### config.mk
export PLATFORM = asap7
export DESIGN_NAME = disp_arbiter
export DESIGN_NICKNAME = d
export VERILOG_FILES = /design/src/rtl/disp_pkg.sv /design/src/rtl/rr_pick.sv /design/src/rtl/disp_arbiter.sv
export SDC_FILE = /design/constraint.sdc
export NUM_CORES = 1
export LEC_CHECK = 0
export BUFFER_PORTS_ARGS = -buffer_cell BUFx2_ASAP7_75t_R
export CAP_MARGIN = 0
export CORE_MARGIN = 1
export CORE_UTILIZATION = 55
export CORNER = BC
export CTS_BUF_LIST = BUFx4_ASAP7_75t_R BUFx8_ASAP7_75t_R
export DETAILED_ROUTE_END_ITERATION = 8
export HOLD_SLACK_MARGIN = 8.0
export PLACE_DENSITY = 0.81
export SYNTH_ARGS = -nofsm -noshare
export SYNTH_HDL_FRONTEND = slang
export SYNTH_SLANG_ARGS = --single-unit
### constraint.sdc
# times in ps, capacitances in fF
create_clock -name clk -period 300 [get_ports clk]
set_clock_uncertainty 15 [all_clocks]
set_input_delay 30 -clock clk [delete_from_list [all_inputs] [get_ports clk]]
set_output_delay 30 -clock clk [all_outputs]
set_load 0.5 [all_outputs]
### src/rtl/disp_pkg.sv
// Shared display definitions: value width, digit codes and arbiter state encoding.
// Used by the display arbiter and the 7-segment scanner.
package disp_pkg;

    localparam int DW      = 20;
    localparam int DIGIT_W = 5;

    localparam logic [DW-1:0] BLANK = 20'h0;

    typedef enum logic {
        IDLE = 1'b0,
        HOLD = 1'b1
    } arb_state_t;

    // 5-bit digit codes understood by the scanner; bit 4 set means no segments lit
    localparam logic [DIGIT_W-1:0] DIG_0     = 5'h00;
    localparam logic [DIGIT_W-1:0] DIG_1     = 5'h01;
    localparam logic [DIGIT_W-1:0] DIG_2     = 5'h02;
    localparam logic [DIGIT_W-1:0] DIG_3     = 5'h03;
    localparam logic [DIGIT_W-1:0] DIG_4     = 5'h04;
    localparam logic [DIGIT_W-1:0] DIG_5     = 5'h05;
    localparam logic [DIGIT_W-1:0] DIG_6     = 5'h06;
    localparam logic [DIGIT_W-1:0] DIG_7     = 5'h07;
    localparam logic [DIGIT_W-1:0] DIG_8     = 5'h08;
    localparam logic [DIGIT_W-1:0] DIG_9     = 5'h09;
    localparam logic [DIGIT_W-1:0] DIG_A     = 5'h0A;
    localparam logic [DIGIT_W-1:0] DIG_B     = 5'h0B;
    localparam logic [DIGIT_W-1:0] DIG_C     = 5'h0C;
    localparam logic [DIGIT_W-1:0] DIG_D     = 5'h0D;
    localparam logic [DIGIT_W-1:0] DIG_E     = 5'h0E;
    localparam logic [DIGIT_W-1:0] DIG_F     = 5'h0F;
    localparam logic [DIGIT_W-1:0] DIG_BLANK = 5'h1F;

    function automatic logic [2:0] onehot_to_idx(input logic [7:0] oh);
        logic [2:0] idx;
        idx = '0;
        for (int i = 0; i < 8; i++) begin
            if (oh[i]) idx = 3'(i);
        end
        return idx;
    endfunction

endpackage

### src/rtl/rr_pick.sv
// Combinational round-robin selector: first eligible request after index `last`,
// wrapping modulo N, skipping anything set in `exclude`.
module rr_pick
    import disp_pkg::*;
#(
    parameter int N  = 3,
    parameter int LW = $clog2(N)
) (
    input  logic [N-1:0]  req,
    input  logic [LW-1:0] last,
    input  logic [N-1:0]  exclude,
    output logic [N-1:0]  pick,
    output logic          valid
);

    logic [N-1:0]  cand;
    logic [LW-1:0] sel;
    int            idx;

    assign cand = req & ~exclude;

    always_comb begin
        pick  = '0;
        valid = 1'b0;
        idx   = 0;
        sel   = '0;
        for (int k = 1; k <= N; k++) begin
            idx = int'(last) + k;
            if (idx >= N) idx = idx - N;
            sel = LW'(idx);
            if (!valid && cand[sel]) begin
                pick[sel] = 1'b1;
                valid     = 1'b1;
            end
        end
    end

endmodule

### src/rtl/disp_arbiter.sv
// Round-robin display value arbiter with minimum dwell per owner.
// Define DISP_ARB_PRIO_EN to make requester 0 pre-empt any other owner.
module disp_arbiter
    import disp_pkg::*;
#(
    parameter int              N_REQ = 3,
    parameter int              DW    = disp_pkg::DW,
    parameter int              DWELL = 50000000,
    parameter logic [DW-1:0]   BLANK = disp_pkg::BLANK
) (
    input  logic                clk,
    input  logic                rst,
    input  logic [N_REQ-1:0]    req,
    input  logic [N_REQ*DW-1:0] data,
    output logic [N_REQ-1:0]    grant,
    output logic [DW-1:0]       disp_num,
    output logic                busy
);

    localparam int LW = $clog2(N_REQ);
    localparam int CW = $clog2(DWELL + 1);
    localparam logic [CW-1:0] RELOAD = CW'(DWELL - 1);

    arb_state_t       state, state_nxt;
    logic [N_REQ-1:0] grant_nxt;
    logic [N_REQ-1:0] pick;
    logic             pick_valid;
    logic [LW-1:0]    last, last_nxt;
    logic [CW-1:0]    count, count_nxt;
    logic [DW-1:0]    owner_data;
    logic             owner_held;
    logic             take;

    // Excluding the current grant is harmless on release since the owner's req is already low
    rr_pick #(.N(N_REQ), .LW(LW)) u_pick (
        .req     (req),
        .last    (last),
        .exclude (grant),
        .pick    (pick),
        .valid   (pick_valid)
    );

    assign owner_held = |(grant & req);
    assign busy       = |grant;

    always_comb begin
        state_nxt = state;
        grant_nxt = grant;
        last_nxt  = last;
        count_nxt = (count == '0) ? '0 : count - 1'b1;
        take      = 1'b0;
        case (state)
            IDLE: begin
                if (pick_valid) take = 1'b1;
            end
            HOLD: begin
                if (!owner_held || count == '0) begin
                    if (pick_valid) begin
                        take = 1'b1;
                    end else if (!owner_held) begin
                        grant_nxt = '0;
                        state_nxt = IDLE;
                        count_nxt = '0;
                    end
                end
            end
            default: begin
                state_nxt = IDLE;
                grant_nxt = '0;
            end
        endcase
        if (take) begin
            grant_nxt = pick;
            last_nxt  = LW'(onehot_to_idx(8'(pick)));
            count_nxt = RELOAD;
            state_nxt = HOLD;
        end
`ifdef DISP_ARB_PRIO_EN
        if (req[0] && !grant[0]) begin
            grant_nxt    = '0;
            grant_nxt[0] = 1'b1;
            last_nxt     = '0;
            count_nxt    = RELOAD;
            state_nxt    = HOLD;
        end
`else
`endif
    end

    // Value of whoever owned the display during the cycle just ending
    always_comb begin
        owner_data = BLANK;
        for (int i = 0; i < N_REQ; i++) begin
            if (grant[i]) owner_data = data[i*DW +: DW];
        end
    end

    always_ff @(posedge clk or posedge rst) begin
        if (rst) begin
            state    <= IDLE;
            grant    <= '0;
            last     <= LW'(N_REQ - 1);
            count    <= '0;
            disp_num <= BLANK;
        end else begin
            state    <= state_nxt;
            grant    <= grant_nxt;
            last     <= last_nxt;
            count    <= count_nxt;
            disp_num <= owner_data;
        end
    end

endmodule

==> impl_metrics.yaml, run 1 <==
drt:
  drtPass1Iterations: 5
  drt-initial-drc-count: 129
  ant_nets: 0
  vias: 3549
  wl_um: 1003
  routedWlPerCell_um: 1.871
  viasPerCell: 6.621
  drc: 0
worst_setup_path:
  worstSetupPathType: "reg2reg"
  rrSetupSlack_ps: 39
  critPathLaunchType: "register"
  worstPathRequired_ps: 326
  startpoint: "count[0]"
  timing.rr.end: "count[10]"
  rr_startpoint: "count[0]"
  cp_max_fo: 24
  cp_data_arrival_time_ps: 287
  cp-endpoint: "count[10]"
  rr_worst_depth: 5
  endpoint_kind: "register"
status:
  status: "finished clean"
synth:
  synthAdderAreaFrac_pct: 0
  synth_compound_gate_area_share_pct: 24.99
  synth_area_leaders: "DFFASRHQNx1, AO221x1, XNOR2x2"
  yosysWarnings: 1
  synth_comb_area_leader: "compound AO/OA/AOI/OAI gates"
  yosys.area_share.xor_xnor_pct: 6.686
  synthSimpleGateAreaFrac_pct: 13.55
  ys_ff_latch: 52
  synth_largest_area_cell: "DFFASRHQNx1"
  netlist_area_um2: 40.78
  synth-seq-area-share_pct: 48.34
  yosysTopAreaCellShare_pct: 48.34
  avgSynthCellArea_um2: 0.1587
  netlist-cell-type-count: 32
  syn_inst: 257
global_routing:
  grt_pass1_wl_um: 1564
  grt_max_degree: 28
  grt_overflow: 0
  grtUsageTotal_pct: 10.85
  grt_pass1_vias: 3382
min_path:
  hp-class: "in2async"
sta:
  hold_violations: 0
  max_freq_mhz: 3828
  fin_ws_ps: 38.77
  setup_viol: 0
  worst-slew-pin-transition_ps: 102.9
  hold_slack_ps: 8.871
  maxSlewViolCount: 0
  fin_crit_ps: 261.2
  rsz0062_at_grt: "no"
  finalCritPeriodShare_pct: 87.08
  slew-limit-headroom_pct: 67.86
  tns_ps: 0
floorplan:
  die_y_um: 10.61
  ioPinCount: 89
  die_x_um: 10.61
  initial_utilization_pct: 57.10
  die_area_um2: 112.6
  row_count: 31
  core_area_um2: 71.41
clock_network:
  htreeDepth: 2
  clock_latency_ps: 44
  cts_buffer_depth: 2
  cts_setup_buffers: 0
  numCtsBuffers: 5
  cts-root-buf: "BUFx4"
  cts.sinks: 52
  cts_resized: 0
  cts_tree: "done"
  path_clk_slew_ps: 22
  cts_hold_buf: 79
place:
  placed_area_um2: 50.36
  io_buffers: 88
  pre_cts_slack_ps: 42.77
  dp_hpwl_um: 654.6
  gp_congestion: 0.5403
finish:
  final_cell_mix: "BUFx2, DFFASRHQNx1, TIEHIx1"
  area_growth_syn_to_layout_pct: 39.79
  final_area_um2: 57.01
  drive_above_1_share_pct: 54.85
  nets: 538
  n_antenna_cell: 0
  final_common_cell: "BUFx2"
run:
  cap_violations: 0
power:
  total_power_mw: 1.288
  power_frac_seq_pct: 37.6
  peakVddDrop_mv: 4.889
  power_density_mw_per_mm2: 22590
  switchingPower_uw: 450.2
  p_clk_share_pct: 10.2
  swShare_pct: 34.95
  p_leak_nw: 27.06
  p_comb_share_pct: 52.2
  cell_internal_pwr_uw: 837.8
[cells by family after synthesis]
family                 Yosys count
buffers and inverters           47
AND/OR/NAND/NOR                 52
AO/OA/AOI/OAI                   88
other                            1
XOR/XNOR                        17
flip-flops                      52
[Yosys cell counts, drive strengths merged]
library cell	number
OA211	8
OA222	1
AO221	21
AO21	22
AOI21	7
AOI211	1
OR2	4
XOR2	1
INV	33
AND4	9
NAND2	6
BUF	14
OA21	24
AND2	8
XNOR2	16
AND5	5
OR3	2
AO32	1
NAND3	1
NOR2	2
AND3	15
TIEHI	1
AOI22	1
OAI21	2
DFFASRHQN	52
[sequential cells by signal (all words and copies together) (netlist names)]
| name | cells |
|---|---|
| count | 26 |
| disp_num | 20 |
| grant | 3 |
| last | 2 |
| state | 1 |
[routing by layer]
layer	vias up	global-route usage (%)	wire, um
M6	0	0	0
M7	-	0	0
M2	1876	21.92	283
M1	1298	-	-
M5	2	3.775	75
M4	73	2.649	118
M3	300	24.25	525
[worst min-delay path by stage]
stage / depth (start not counted) / to
after floorplan: 1 / disp_num[0]
after global placement: 2 / disp_num[16]
after detailed placement: 2 / disp_num[16]
after CTS: 4 / disp_num[13]
after global routing: 4 / disp_num[13]
final: 4 / disp_num[14]
[worst max-delay path, stage by stage (launching register included)]
cell         delay, ps
DFFASRHQNx1         58
AND5x2              35
AND5x2              36
AND4x2              37
NOR2x2              33
OA211x2             42
[power groups by stage]
| stage | logic (mW) | clock network (mW) | registers, mW |
|---|---|---|---|
| after floorplan | 0.487 | 0 | 0.475 |
| after detailed placement | 0.577 | 0 | 0.490 |
| after global placement | 0.572 | 0 | 0.487 |
| final | 0.673 | 0.132 | 0.484 |
| after CTS | 0.659 | 0.134 | 0.482 |
| after global routing | 0.699 | 0.140 | 0.490 |
[area by class of cell]
cell class,count,area [um^2]
Inverter,33,1.443
Tap cell,62,1.808
Clock inverter,2,0.1312
Timing Repair Buffer,172,12.58
Multi-Input combinational cell,157,18.44
Tie cell,52,2.274
Clock buffer,6,0.6124
Sequential cell,52,19.71
Fill cell,315,14.41
[stage by stage]
step / utilization [%] / instances
after detailed placement: 70.52 / 447
after global placement: 70.52 / 447
after floorplan: - / 308
final: 79.83 / 536
after CTS: 79.62 / 534
after global routing: 79.83 / 536
Power figures use the tool's default switching activity.
==> inputs of run 2 (changes only) <==
Settings changed: CORE_ASPECT_RATIO set to 0.8, CTS_CLUSTER_SIZE set to 20, SLEW_MARGIN set to 10.
==> run 2 against run 1 <==
Effect of this change:
- setup slack got worse by 1.9 ps
- clock power increased by 14%
- combinational power decreased by 0.6%
- sequential share of layout area increased by 0.080 points
- first-iteration DRC count unchanged
- critical path type unchanged
==> impl_metrics.yaml, run 2 (synthesis results as in run 1) <==
finish:
  final_common_cell: "BUFx2"
  drive_above_1_share_pct: 54.66
  nets: 536
  top_regs: "count x26, disp_num x20, grant x3"
  n_antenna_cell: 0
  final_area_um2: 56.88
  top_register: "count"
  area_growth_syn_to_layout_pct: 39.47
  final_cell_mix: "BUFx2, DFFASRHQNx1, TIEHIx1"
  largest_register_ffs: 26
floorplan:
  die_area_um2: 112.8
  core_area_um2: 72.26
  row_count: 28
  die_y_um: 9.702
  die_x_um: 11.63
  initial_utilization_pct: 56.44
  ioPinCount: 89
place:
  gp_congestion: 0.5415
  dp_hpwl_um: 622.4
  placed_area_um2: 50.16
  io_buffers: 88
power:
  p_leak_nw: 27.16
  power_density_mw_per_mm2: 22890
  peakVddDrop_mv: 6.624
  total_power_mw: 1.302
drt:
  ant_nets: 0
  drtPass1Iterations: 4
  viasPerCell: 6.608
  vias: 3489
  routedWlPerCell_um: 1.831
  drt-initial-drc-count: 129
  drc: 0
  wl_um: 967
global_routing:
  grt_overflow: 0
  grt_pass1_vias: 3200
  grt_max_degree: 35
  grtUsageTotal_pct: 10.12
  grt_pass1_wl_um: 1492
sta:
  fin_crit_ps: 263.1
  worst-slew-pin-transition_ps: 122.4
  rsz0062_at_grt: "no"
  maxSlewViolCount: 0
  tns_ps: 0
  hold_slack_ps: 7.887
  finalCritPeriodShare_pct: 87.71
  max_freq_mhz: 3800
  setup_viol: 0
  slew-limit-headroom_pct: 61.76
  hold_violations: 0
clock_network:
  clock_latency_ps: 44
  cts-root-buf: "BUFx4"
  path_clk_slew_ps: 20
  numCtsBuffers: 5
  cts.sinks: 52
  cts_resized: 0
  htreeDepth: 2
  cts_tree: "done"
  cts_buffer_depth: 2
run:
  cap_violations: 0
worst_setup_path:
  cp_max_fo: 24
  critPathLaunchType: "register"
  cp_data_arrival_time_ps: 289
  worstPathRequired_ps: 326
  worstSetupPathType: "reg2reg"
  endpoint_kind: "register"
status:
  status: "finished clean"
min_path:
  hp-class: "in2reg"
run 2: cell count changes in the layout (fill, tap and decap cells not counted):
| cell | before | now |
|---|---|---|
| BUFx6f | 0 | 1 |
| BUFx3 | 3 | 1 |
| BUFx4 | 6 | 7 |
| BUFx8 | 0 | 1 |
| INVx3 | 1 | 0 |
| BUFx2 | 169 | 168 |
| INVx2 | 1 | 0 |
run 2: worst paths after layout:
path | start | endpoint | slack (ps) | cells after the start
worst min-delay path | req[2] | state | 8 | 4
worst max-delay path | count[0] | count[10] | 37 | 5
worst max register to register | count[0] | count[10] | 37 | 5
max in group asynchronous | rst | last[1] | 172 | 4
worst min register to register | count[25] | count[25] | 41 | 3
min in group asynchronous | rst | disp_num[17] | 8 | 3
run 2: critical path, cell delays in order, from the launching register on:
cell         delay (ps)
DFFASRHQNx1          58
AND5x2               35
AND5x2               36
AND4x2               37
NOR2x2               32
OA211x2              42
run 2: routing by layer:
layer | global-route usage (%) | share of wire [%] | vias up | wire (um)
M7 | 0 | 0 | - | 0
M6 | 0 | 0 | 0 | 0
M5 | 4.176 | 6.5 | 0 | 63
M4 | 2.762 | 12 | 71 | 113
M3 | 20.92 | 51 | 311 | 489
M2 | 21.63 | 31 | 1813 | 301
M1 | - | - | 1294 | -
run 2: power breakdown:
part | internal, mW | switching [mW] | leakage, nW
sequential | 0.397 | 0.0858 | 6.07
combinational | 0.389 | 0.279 | 20.4
clock | 0.0709 | 0.0794 | 0.685
run 2: metrics by stage:
step / utilization (%) / instances / worst slack (ps)
detailed placement: 69.41 / 440 / 42.85
global placement: 69.41 / 440 / 46.72
finish: 78.71 / 528 / 36.88
global route: 78.71 / 528 / 32.22
floorplan: - / 308 / 58.75
CTS: 78.31 / 524 / 41.20
run 2: cell type report:
class | count | area (um^2)
tie cells | 52 | 2.274
inverters | 33 | 1.443
repair buffers | 170 | 12.48
clock buffers | 8 | 0.8894
flip-flops and latches | 52 | 19.71
well taps | 56 | 1.633
multi-input cells | 157 | 18.44
fillers | 309 | 15.38
run 2: what timing repair did:
action                    CTS  global route
hold buffers               76             4
setup buffers               0             0
hold endpoints to repair   39             4
